--- config.mk ---
export PLATFORM = ihp-sg13g2
export DESIGN_NAME = ic_code_entry_flat
export DESIGN_NICKNAME = d
export VERILOG_FILES = /design/src/rtl/ic_code_entry_if.sv /design/src/rtl/ic_code_entry.sv /design/src/flat_wrapper.sv
export SDC_FILE = /design/constraint.sdc
export NUM_CORES = 1
export LEC_CHECK = 0
export ABC_CLOCK_PERIOD_IN_PS = 2900
export BUFFER_PORTS_ARGS = -buffer_cell sg13g2_buf_4
export CAP_MARGIN = 20
export CORE_MARGIN = 24
export CORE_UTILIZATION = 60
export DETAILED_ROUTE_END_ITERATION = 16
export GPL_TIMING_DRIVEN = 0
export PLACE_DENSITY = 0.81
export SLEW_MARGIN = 20
export SYNTH_ARGS = -nofsm -noshare
export SYNTH_HDL_FRONTEND = slang
export SYNTH_SLANG_ARGS = --single-unit
export TNS_END_PERCENT = 10
--- constraint.sdc ---
create_clock -name iCLK -period 2.9 [get_ports iCLK]
set_clock_uncertainty 0.2 [all_clocks]
set_input_delay 0.435 -clock iCLK [delete_from_list [all_inputs] [get_ports iCLK]]
set_output_delay 0.435 -clock iCLK [all_outputs]
set_load 0.005 [all_outputs]
--- src/rtl/ic_code_entry_if.sv ---
// Key-entry bus between the front-panel keypad decoder and the code-entry block.
// master = keypad / test sequencer side, slave = ic_code_entry.
interface ic_code_entry_if #(
  parameter int NUM_DIGITS = 4
);
  localparam int CW = $clog2(NUM_DIGITS + 1);

  logic [7:0]              iKEY_CODE;
  logic                    iKEY_VALID;
  logic [7*NUM_DIGITS-1:0] oHEX;
  logic [4*NUM_DIGITS-1:0] oCODE;
  logic [CW-1:0]           oCOUNT;
  logic                    ic_read;
  logic                    oCOMMIT;
  logic                    oREJECT;

  modport master (
    output iKEY_CODE, iKEY_VALID,
    input  oHEX, oCODE, oCOUNT, ic_read, oCOMMIT, oREJECT
  );

  modport slave (
    input  iKEY_CODE, iKEY_VALID,
    output oHEX, oCODE, oCOUNT, ic_read, oCOMMIT, oREJECT
  );
endinterface

--- src/rtl/ic_code_entry.sv ---
// Hex digit-entry controller: collects NUM_DIGITS digits from key strobes,
// drives active-low 7-segment displays and presents a committed IC code.
module ic_code_entry #(
  parameter int         NUM_DIGITS  = 4,
  parameter bit         AUTO_COMMIT = 1'b0,
  parameter logic [7:0] CLEAR_CODE  = 8'h17,
  parameter logic [7:0] BKSP_CODE   = 8'h66,
  parameter logic [7:0] ENTER_CODE  = 8'h5A
) (
  input logic            iCLK,
  input logic            iRST,
  ic_code_entry_if.slave bus
);
  localparam int             CW       = $clog2(NUM_DIGITS + 1);
  localparam logic [CW-1:0]  FULL_CNT = CW'(NUM_DIGITS);
  localparam logic [CW-1:0]  ONE_CNT  = CW'(1);
  localparam logic [1:0]     S_IDLE   = 2'd0;
  localparam logic [1:0]     S_ENTRY  = 2'd1;
  localparam logic [1:0]     S_FULL   = 2'd2;
  localparam logic [1:0]     S_DONE   = 2'd3;
  localparam logic [6:0]     DASH     = 7'b0111111;

  logic [1:0]                 state;
  logic [CW-1:0]              count;
  logic [NUM_DIGITS-1:0][3:0] digs;
  logic                       key_prev;
  logic                       commit;
  logic                       reject;
  logic                       ev;
  logic                       is_digit;
  logic [3:0]                 digit;

  assign ev       = bus.iKEY_VALID & ~key_prev;
  assign is_digit = (bus.iKEY_CODE[7:4] == 4'h0);
  assign digit    = bus.iKEY_CODE[3:0];

  function automatic logic [6:0] seg7(input logic [3:0] d);
    case (d)
      4'h0: seg7 = 7'b1000000;  4'h1: seg7 = 7'b1111001;
      4'h2: seg7 = 7'b0100100;  4'h3: seg7 = 7'b0110000;
      4'h4: seg7 = 7'b0011001;  4'h5: seg7 = 7'b0010010;
      4'h6: seg7 = 7'b0000010;  4'h7: seg7 = 7'b1111000;
      4'h8: seg7 = 7'b0000000;  4'h9: seg7 = 7'b0011000;
      4'hA: seg7 = 7'b0001000;  4'hB: seg7 = 7'b0000011;
      4'hC: seg7 = 7'b1000110;  4'hD: seg7 = 7'b0100001;
      4'hE: seg7 = 7'b0000110;  default: seg7 = 7'b0001110;
    endcase
  endfunction

  always_ff @(posedge iCLK) begin
    if (iRST) begin
      state    <= S_IDLE;
      count    <= '0;
      digs     <= '0;
      key_prev <= 1'b1;   // a strobe held through reset must not count as a new key
      commit   <= 1'b0;
      reject   <= 1'b0;
    end else begin
      key_prev <= bus.iKEY_VALID;
      commit   <= 1'b0;
      reject   <= 1'b0;
      if (ev) begin
        if (is_digit) begin
          if (state == S_DONE) begin
            // new entry replaces the committed code
            digs                 <= '0;
            digs[NUM_DIGITS-1]   <= digit;
            count                <= ONE_CNT;
            if (NUM_DIGITS == 1 && AUTO_COMMIT) begin
              state  <= S_DONE;
              commit <= 1'b1;
            end else begin
              state <= (NUM_DIGITS == 1) ? S_FULL : S_ENTRY;
            end
          end else if (state == S_FULL) begin
            reject <= 1'b1;
          end else begin
            for (int i = 0; i < NUM_DIGITS; i++)
              if (i + int'(count) == NUM_DIGITS - 1) digs[i] <= digit;
            count <= count + 1'b1;
            if (count + 1'b1 == FULL_CNT) begin
              if (AUTO_COMMIT) begin
                state  <= S_DONE;
                commit <= 1'b1;
              end else begin
                state <= S_FULL;
              end
            end else begin
              state <= S_ENTRY;
            end
          end
        end else if (bus.iKEY_CODE == CLEAR_CODE) begin
          state <= S_IDLE;
          count <= '0;
          digs  <= '0;
        end else if (bus.iKEY_CODE == BKSP_CODE) begin
          if (count == '0) begin
            reject <= 1'b1;
          end else begin
            for (int i = 0; i < NUM_DIGITS; i++)
              if (i + int'(count) == NUM_DIGITS) digs[i] <= 4'h0;
            count <= count - 1'b1;
            state <= (count == ONE_CNT) ? S_IDLE : S_ENTRY;
          end
        end else if (bus.iKEY_CODE == ENTER_CODE) begin
          if (state == S_FULL) begin
            state  <= S_DONE;
            commit <= 1'b1;
          end else if (state != S_DONE) begin
            reject <= 1'b1;
          end
        end
      end
    end
  end

  assign bus.oCODE   = digs;
  assign bus.oCOUNT  = count;
  assign bus.ic_read = (state == S_DONE);
  assign bus.oCOMMIT = commit;
  assign bus.oREJECT = reject;

  // display k shows nibble k; it is entered once count reaches NUM_DIGITS-k
  for (genvar k = 0; k < NUM_DIGITS; k++) begin : g_disp
    assign bus.oHEX[7*k +: 7] = (k + int'(count) >= NUM_DIGITS) ? seg7(digs[k]) : DASH;
  end
endmodule

--- src/flat_wrapper.sv ---
// flat-port wrapper written by rule: the top's interface ports become plain ports
module ic_code_entry_flat 
#(
  parameter int         NUM_DIGITS  = 4,
  parameter bit         AUTO_COMMIT = 1'b0,
  parameter logic [7:0] CLEAR_CODE  = 8'h17,
  parameter logic [7:0] BKSP_CODE   = 8'h66,
  parameter logic [7:0] ENTER_CODE  = 8'h5A
)
  (iCLK, iRST, bus_iKEY_CODE, bus_iKEY_VALID, bus_oHEX, bus_oCODE, bus_oCOUNT, bus_ic_read, bus_oCOMMIT, bus_oREJECT);
  ic_code_entry_if #(.NUM_DIGITS(NUM_DIGITS)) bus_i ();
  input logic iCLK;
  input logic iRST;
  input wire logic [$bits(bus_i.iKEY_CODE)-1:0] bus_iKEY_CODE;
  input wire logic [$bits(bus_i.iKEY_VALID)-1:0] bus_iKEY_VALID;
  output wire logic [$bits(bus_i.oHEX)-1:0] bus_oHEX;
  output wire logic [$bits(bus_i.oCODE)-1:0] bus_oCODE;
  output wire logic [$bits(bus_i.oCOUNT)-1:0] bus_oCOUNT;
  output wire logic [$bits(bus_i.ic_read)-1:0] bus_ic_read;
  output wire logic [$bits(bus_i.oCOMMIT)-1:0] bus_oCOMMIT;
  output wire logic [$bits(bus_i.oREJECT)-1:0] bus_oREJECT;
  assign bus_i.iKEY_CODE = bus_iKEY_CODE;
  assign bus_i.iKEY_VALID = bus_iKEY_VALID;
  assign bus_oHEX = bus_i.oHEX;
  assign bus_oCODE = bus_i.oCODE;
  assign bus_oCOUNT = bus_i.oCOUNT;
  assign bus_ic_read = bus_i.ic_read;
  assign bus_oCOMMIT = bus_i.oCOMMIT;
  assign bus_oREJECT = bus_i.oREJECT;
  ic_code_entry #(.NUM_DIGITS(NUM_DIGITS), .AUTO_COMMIT(AUTO_COMMIT), .CLEAR_CODE(CLEAR_CODE), .BKSP_CODE(BKSP_CODE), .ENTER_CODE(ENTER_CODE)) u_core (.iCLK(iCLK), .iRST(iRST), .bus(bus_i));
endmodule
==> out/metrics.cfg, run 1 <==
[die]
ios=61
die_w_um=150
rows=26
design.die.area_um2=22600
dieHeight_um=150
nWellTaps=0
core_area_um2=10000
start_util=0.627

[sta]
drv_slew=0
post-route-min-period_ns=2.54
max_slew_margin=0.872
finalCritPeriodShare=0.876
finalHoldViolations=0
rsz0062_at_grt=no
whs_ns=0.163
setup_viol_count_final=0
tightest_slew_ns=0.320
timing.fmax_ghz=0.394
drv_fanout=0
tns_ns=0

[synth]
synth_comb_area_leader=simple AND/OR/NAND/NOR gates
yosysSeqAreaShare=0.404
synth_area_um2=6300
ys_types=38
ys_ff_latch=52
muxShareOfSynthArea=0.0610
yosysWarnings=1
synth-compound-area-share=0.147
yosys.area.top_type=dfrbpq_1
synthXorXnorAreaFrac=0.0161
synth.top_cell.area_share=0.404
synthCells=423
synthTopCellsByArea=dfrbpq_1 (40%), mux2_1 (5.5%), o21ai_1 (5.2%)
synthSimpleGateAreaFrac=0.285
avgSynthCellArea_um2=14.9

[route]
drcViolationCount=0
firstDrtPassIters=4
drt_iter0_drc=273
vias_per_cell=5.63
final_antenna_net_count=0
routed_wl_um=12100
wl_metal4_um=464
top_layer=Metal4
routedWlPerCell_um=21.4
wl_metal2_um=6560
via_count=3174
dr_wl_metal3_um=5070

[power_and_ir_drop]
p_per_area_nw_per_um2=164
vdd_drop_max_mv=2.45
leakagePower_nw=191

[clock_tree]
cts-hold-fix-buffers=0
cts_setup_buffers=0
clkTransAtPathRegs_ns=0.05
cts_tree=done
insertion_delay_ns=0.24
cts_buffers=9
cts_max_path_buffers=2
ctsHtreeMaxLevel=3
root_buffer=buf_4
cts.sinks=52
ctsResizeCount=0

[placed_design]
port_buffers=59
placed_area_um2=7660
gp_congestion=0.477
dpl.cell_count=551
place_hpwl_um=9890

[setup_path]
max_stage_delay_ns=0.31
cp_common_cell=buf_4
end_kind=register
path_class=input port to register
worst_setup_path_start_kind=input port
crit_arrival_ns=2.45
worstPathRequired_ns=2.81
crit_chain=buf_4, nand2b_2, nor4_2, a221oi_1, buf_4, nor4_2, buf_4, buf_1, mux2_1, buf_8, buf_1, nand2b_1, o21ai_1, nand2b_1
cp_max_fo=8
crit_slowest_cell=nor4_2

[cells_and_area]
stdcell_area_um2=7810
antennaDiodeCount=0
regArea_um2=2550
fillers=439
areaGrowthSynthToFinish_pct=24.0
mostFrequentLayoutCell=buf_4
fin_cells=564
drive_gt1_frac=0.193
multi_input_area_um2=3210
utilization=0.777
final_cell_mix=buf_4 (76), dfrbpq_1 (52), tiehi (52)
nNetsFinal=573

[global_routing]
grt_overflow=0
antenna_found_initial=0
grt_pass1_vias=3160
grt_max_degree=9
grt_pass1_wl_um=19300
grt_use_total=0.0754

[hold_path]
hp-class=register to register

[run_status]
outcome=complete, no violations

[flow_run]
max_cap_viol_count=0

-- layout make-up --
cell class	instances	area share
buffer	34	0.0509
sequential	52	0.326
clock inverter	4	0.00279
multi-input combinational	314	0.411
tie	52	0.0483
clock buffer	9	0.0167
inverter	22	0.0179
timing repair buffer	77	0.126
-- synthesized netlist by cell type (all sizes together) --
cell type and number:
a21o 11, a21oi 26, a221oi 6, a22oi 12, and2 16, and3 2
and4 1, buf 34, dfrbpq 52, inv 22, mux2 21, nand2 36
nand2b 26, nand3 9, nand3b 4, nor2 32, nor2b 17, nor3 14
nor4 7, o21ai 36, or2 24, or3 3, or4 4, tiehi 1
xnor2 6, xor2 1
-- worst paths after layout --
path | cells past startpoint | slack (ns) | from | endpoint
max | 14 | 0.36 | bus_iKEY_CODE[3] | register
min reg2reg | 2 | 0.16 | u_core.state[0]$_SDFFE_PP0P_ | u_core.state[0]$_SDFFE_PP0P_
min | 2 | 0.16 | u_core.state[0]$_SDFFE_PP0P_ | u_core.state[0]$_SDFFE_PP0P_
max reg2reg | 16 | 0.43 | u_core.bus.oCOUNT[1]$_SDFFE_PP0P_ | register
-- cell families (layout without fill, tap and decap cells) --
group / after synthesis / after routing
simple gates: 195 / 195
compound gates: 91 / 91
buf+inv: 56 / 146
flops: 52 / 52
mux: 21 / 21
xor+xnor: 7 / 7
other cells: 1 / 52
-- metrics by stage --
stage          setup slack, ns  total power [mW]
2_1_floorplan            0.771              1.00
3_3_place_gp             0.508              1.02
3_5_place_dp             0.154              1.02
4_1_cts                  0.396              1.29
5_1_grt                  0.193              1.33
6_report                 0.360              1.28
-- layer usage --
metal	global-route usage	vias up
Metal1	-	1690
Metal3	0.112	86
Metal2	0.200	1398
Metal4	0.000824	0
Metal5	0	-
-- power breakdown --
| group | switching (mW) | total [mW] | internal, mW |
|---|---|---|---|
| clock network | 0.155 | 0.274 | 0.119 |
| logic | 0.0309 | 0.0507 | 0.0197 |
| registers | 0.000390 | 0.959 | 0.958 |
-- critical path, delay by kind of cell --
| family | cells | cell delay, ns |
|---|---|---|
| compound gates | 2 | 0.26 |
| simple gates | 5 | 0.80 |
| mux | 1 | 0.22 |
| buf+inv | 6 | 0.74 |
Power figures use the tool's default switching activity.
==> inputs of run 2 (changes only) <==
- PLACE_DENSITY: 0.81 -> 0.94
==> run 2 against run 1 <==
First-iteration DRC count grew 53%. Largest power group unchanged. Critical path type unchanged. Die area is the same. Largest cell class unchanged. Utilization is the same.
==> out/metrics.cfg, run 2 (synthesis gave the netlist of run 1 again) <==
[setup_path]
cp_common_cell=buf_4
worst_setup_path_start_kind=input port
crit_arrival_ns=2.50
r2r_slack_ns=0.43
path_class=input port to register
crit_slowest_cell=nor4_2
crit_chain=buf_4, nand2b_2, nor4_2, a221oi_1, buf_4, nor4_2, buf_4, buf_1, mux2_1, buf_8, buf_1, and2_2, o21ai_1, o21ai_1
cp_max_fo=8
worstPathRequired_ns=2.81
end_kind=register
max_stage_delay_ns=0.33

[route]
routed_wl_um=12900
drcViolationCount=0
firstDrtPassIters=5
dr_wl_metal3_um=4840
wl_metal2_um=7250
drt_iter0_drc=418
wl_metal4_um=819
vias_per_cell=5.82
via_count=3281
final_antenna_net_count=0
routedWlPerCell_um=22.9

[placed_design]
place_hpwl_um=10600
placed_area_um2=7660
gp_congestion=0.476
port_buffers=59

[run_status]
outcome=complete, no violations

[power_and_ir_drop]
swShare=0.144
p_per_area_nw_per_um2=164
p_comb_frac=0.040
leakagePower_nw=185
switchingPower_mw=0.184
power_frac_clock=0.211
internal_power_mw=1.10
power.total_mw=1.28
vdd_drop_max_mv=3.16
p_seq_frac=0.748

[cells_and_area]
utilization=0.777
antennaDiodeCount=0
areaGrowthSynthToFinish_pct=24.0
mostFrequentLayoutCell=buf_4
stdcell_area_um2=7810
fillers=464
drive_gt1_frac=0.193
nNetsFinal=573
final_cell_mix=buf_4 (76), dfrbpq_1 (52), tiehi (52)

[die]
dieHeight_um=150
rows=26
core_area_um2=10000
nWellTaps=0
ios=61
design.die.area_um2=22600
die_w_um=150
start_util=0.627

[global_routing]
grt_use_total=0.0805
grt_pass1_wl_um=20600
grt_max_degree=9
grt_pass1_vias=3186
antenna_found_initial=0
grt_overflow=0

[clock_tree]
cts.sinks=52
clkTransAtPathRegs_ns=0.05
root_buffer=buf_4
ctsResizeCount=0
cts_buffers=9
cts_max_path_buffers=2
ctsHtreeMaxLevel=3
cts-hold-fix-buffers=0
cts_tree=done
cts_setup_buffers=0
insertion_delay_ns=0.23

[sta]
finalHoldViolations=0
drv_fanout=0
tightest_slew_ns=0.343
finalCritPeriodShare=0.894
setup_viol_count_final=0
rsz0062_at_grt=no
tns_ns=0
max_slew_margin=0.863
drv_slew=0
timing.fmax_ghz=0.386
post-route-min-period_ns=2.59

[flow_run]
max_cap_viol_count=0

[hold_path]
hp-class=register to register

-- run 2: cell counts in the layout (fill, tap and decap cells not counted) --
No cell type changed its count.
-- run 2: routing by layer --
metal	up-vias	GRT usage	part of all wire
Metal1	1699	-	-
Metal3	153	0.109	0.37
Metal4	2	0.00165	0.063
Metal2	1427	0.225	0.56
Metal5	-	0	0.00085
-- run 2: per-stage QoR --
step / cells / hold slack (ns) / setup slack, ns
final: 564 / 0.151 / 0.307
after global routing: 564 / 0.168 / 0.167
after CTS: 564 / 0.155 / 0.346
after detailed placement: 551 / 0.138 / 0.111
after global placement: 533 / 0.139 / 0.530
after floorplan: 474 / 0.108 / 0.771
-- run 2: final timing paths --
check	from	depth (start not counted)	end
setup / recovery	bus_iKEY_CODE[3]	14	register
hold / removal	u_core.state[0]$_SDFFE_PP0P_	2	u_core.state[0]$_SDFFE_PP0P_
setup reg to reg	u_core.bus.oCOUNT[0]$_SDFFE_PP0P_	13	register
hold reg to reg	u_core.state[0]$_SDFFE_PP0P_	2	u_core.state[0]$_SDFFE_PP0P_
-- run 2: critical path, delay by kind of cell --
family	cells	cell delay [ns]
AO/OA/AOI/OAI	3	0.35
AND/OR/NAND/NOR	4	0.76
buffers and inverters	6	0.73
multiplexers	1	0.23
-- run 2: layout make-up --
| type | count | area [um2] | area share |
|---|---|---|---|
| repair buffers | 77 | 987 | 0.126 |
| clock buffers | 9 | 131 | 0.0167 |
| plain buffers | 34 | 397 | 0.0509 |
| inverters | 22 | 140 | 0.0179 |
| clock inverters | 4 | 21.8 | 0.00279 |
| multi-input cells | 314 | 3210 | 0.411 |
| flip-flops and latches | 52 | 2550 | 0.326 |
| tie cells | 52 | 377 | 0.0483 |
-- run 2: power by group through the flow --
stage | logic, mW | clock network, mW | registers (mW)
after floorplan | 0.0293 | 0 | 0.972
after global placement | 0.0466 | 0 | 0.972
after detailed placement | 0.0493 | 0 | 0.973
after CTS | 0.0495 | 0.278 | 0.959
after global routing | 0.0574 | 0.301 | 0.957
final | 0.0516 | 0.271 | 0.959
==> inputs of run 3 (changes only) <==
- CORE_ASPECT_RATIO: default -> 1.4
- GPL_ROUTABILITY_DRIVEN: default -> 1
- PLACE_DENSITY: 0.94 -> 0.95
==> run 3 against run 2 <==
Via count fell by 0.24%. Hold slack improved by 0.012 ns. Clock-buffer cell count did not move. Critical path depth did not move. Sequential power barely moved. Combinational power rose by 2%. First-iteration DRC count fell by 19%. Largest cell class unchanged.
==> out/metrics.cfg, run 3 (synthesis gave the netlist of run 1 again) <==
[run_status]
outcome=complete, no violations

[clock_tree]
insertion_delay_ns=0.23
ctsResizeCount=0
cts_max_path_buffers=2
cts_buffers=9
cts_tree=done
clkTransAtPathRegs_ns=0.05
cts-hold-fix-buffers=0
cts.sinks=52
cts_setup_buffers=0
root_buffer=buf_4
ctsHtreeMaxLevel=3

[sta]
finalHoldViolations=0
rsz0062_at_grt=no
tightest_slew_ns=0.310
timing.fmax_ghz=0.393
max_slew_margin=0.876
setup_viol_count_final=0
tns_ns=0
post-route-min-period_ns=2.55
drv_slew=0
finalCritPeriodShare=0.878
drv_fanout=0

[placed_design]
placed_area_um2=7660
gp_congestion=0.535
dpl.cell_count=551
place_hpwl_um=10600
port_buffers=59

[cells_and_area]
mostFrequentLayoutCell=buf_4
stdcell_area_um2=7810
drive_gt1_frac=0.193
utilization=0.772
areaGrowthSynthToFinish_pct=24.0
antennaDiodeCount=0
final_cell_mix=buf_4 (76), dfrbpq_1 (52), tiehi (52)
fin_cells=564
nNetsFinal=573

[flow_run]
max_cap_viol_count=0

[route]
via_count=3273
routed_wl_um=12800
vias_per_cell=5.80
final_antenna_net_count=0
firstDrtPassIters=4
drcViolationCount=0
routedWlPerCell_um=22.8
drt_iter0_drc=339

[power_and_ir_drop]
power.total_mw=1.28
p_seq_frac=0.747
switchingPower_mw=0.187
p_per_area_nw_per_um2=164
swShare=0.146
internal_power_mw=1.10
p_comb_frac=0.041
vdd_drop_max_mv=2.34
power_frac_clock=0.213
leakagePower_nw=199

[hold_path]
hp-class=register to register

[die]
rows=31
dieHeight_um=169
core_area_um2=10100
nWellTaps=0
design.die.area_um2=22800
ios=61
die_w_um=135
start_util=0.622

[setup_path]
end_kind=register
crit_arrival_ns=2.45
worstPathRequired_ns=2.80
path_class=input port to register
cp_max_fo=8
worst_setup_path_start_kind=input port

[global_routing]
grt_pass1_vias=3108
antenna_found_initial=0
grt_pass1_wl_um=20600
grt_max_degree=9
grt_use_total=0.0805
grt_overflow=0

## run 3: cell counts in the layout (fill, tap and decap cells not counted)
Identical to the previous run, type by type.
## run 3: stage by stage
stage,hold slack [ns],worst slack (ns)
2_1_floorplan,0.108,0.771
3_5_place_dp,0.157,0.133
6_report,0.163,0.354
5_1_grt,0.159,0.216
3_3_place_gp,0.137,0.545
4_1_cts,0.165,0.390
## run 3: final cells by class
type | count | area (um2)
multi-input cells | 314 | 3210
flip-flops and latches | 52 | 2550
fillers | 435 | 2310
repair buffers | 77 | 987
plain buffers | 34 | 397
tie cells | 52 | 377
inverters | 22 | 140
clock buffers | 9 | 131
clock inverters | 4 | 21.8
## run 3: power by group through the flow
stage / Clock, mW / Sequential, mW / Combinational, mW
after floorplan: 0 / 0.972 / 0.0293
after global placement: 0 / 0.973 / 0.0468
after detailed placement: 0 / 0.973 / 0.0499
after CTS: 0.283 / 0.958 / 0.0501
after global routing: 0.309 / 0.957 / 0.0584
final: 0.273 / 0.959 / 0.0524
## run 3: final timing paths
| check | from | end | slack [ns] | cells after the start |
|---|---|---|---|---|
| max | bus_iKEY_CODE[7] | register | 0.35 | 14 |
| min | u_core.key_prev$_SDFF_PP1_ | u_core.bus.oREJECT$_SDFF_PP0_ | 0.16 | 2 |
| max reg2reg | u_core.state[1]$_SDFFE_PP0P_ | register | 0.47 | 14 |
| min reg2reg | u_core.key_prev$_SDFF_PP1_ | u_core.bus.oREJECT$_SDFF_PP0_ | 0.16 | 2 |
## run 3: worst max-delay path, cell delays in order
cell and delay, ns:
buf_4 0.06, nand2b_2 0.14, nor4_2 0.31, a221oi_1 0.14
buf_4 0.12, nor4_2 0.14, buf_4 0.13, buf_1 0.18
mux2_1 0.22, buf_8 0.09, buf_1 0.13, and2_2 0.13
o21ai_1 0.10, o21ai_1 0.10
## run 3: layer usage
layer | track usage | vias to the layer above | wire, um
Metal4 | 0.00141 | 0 | 802
Metal1 | - | 1696 | -
Metal5 | 0 | - | 0
Metal2 | 0.240 | 1434 | 7640
Metal3 | 0.0965 | 143 | 4410
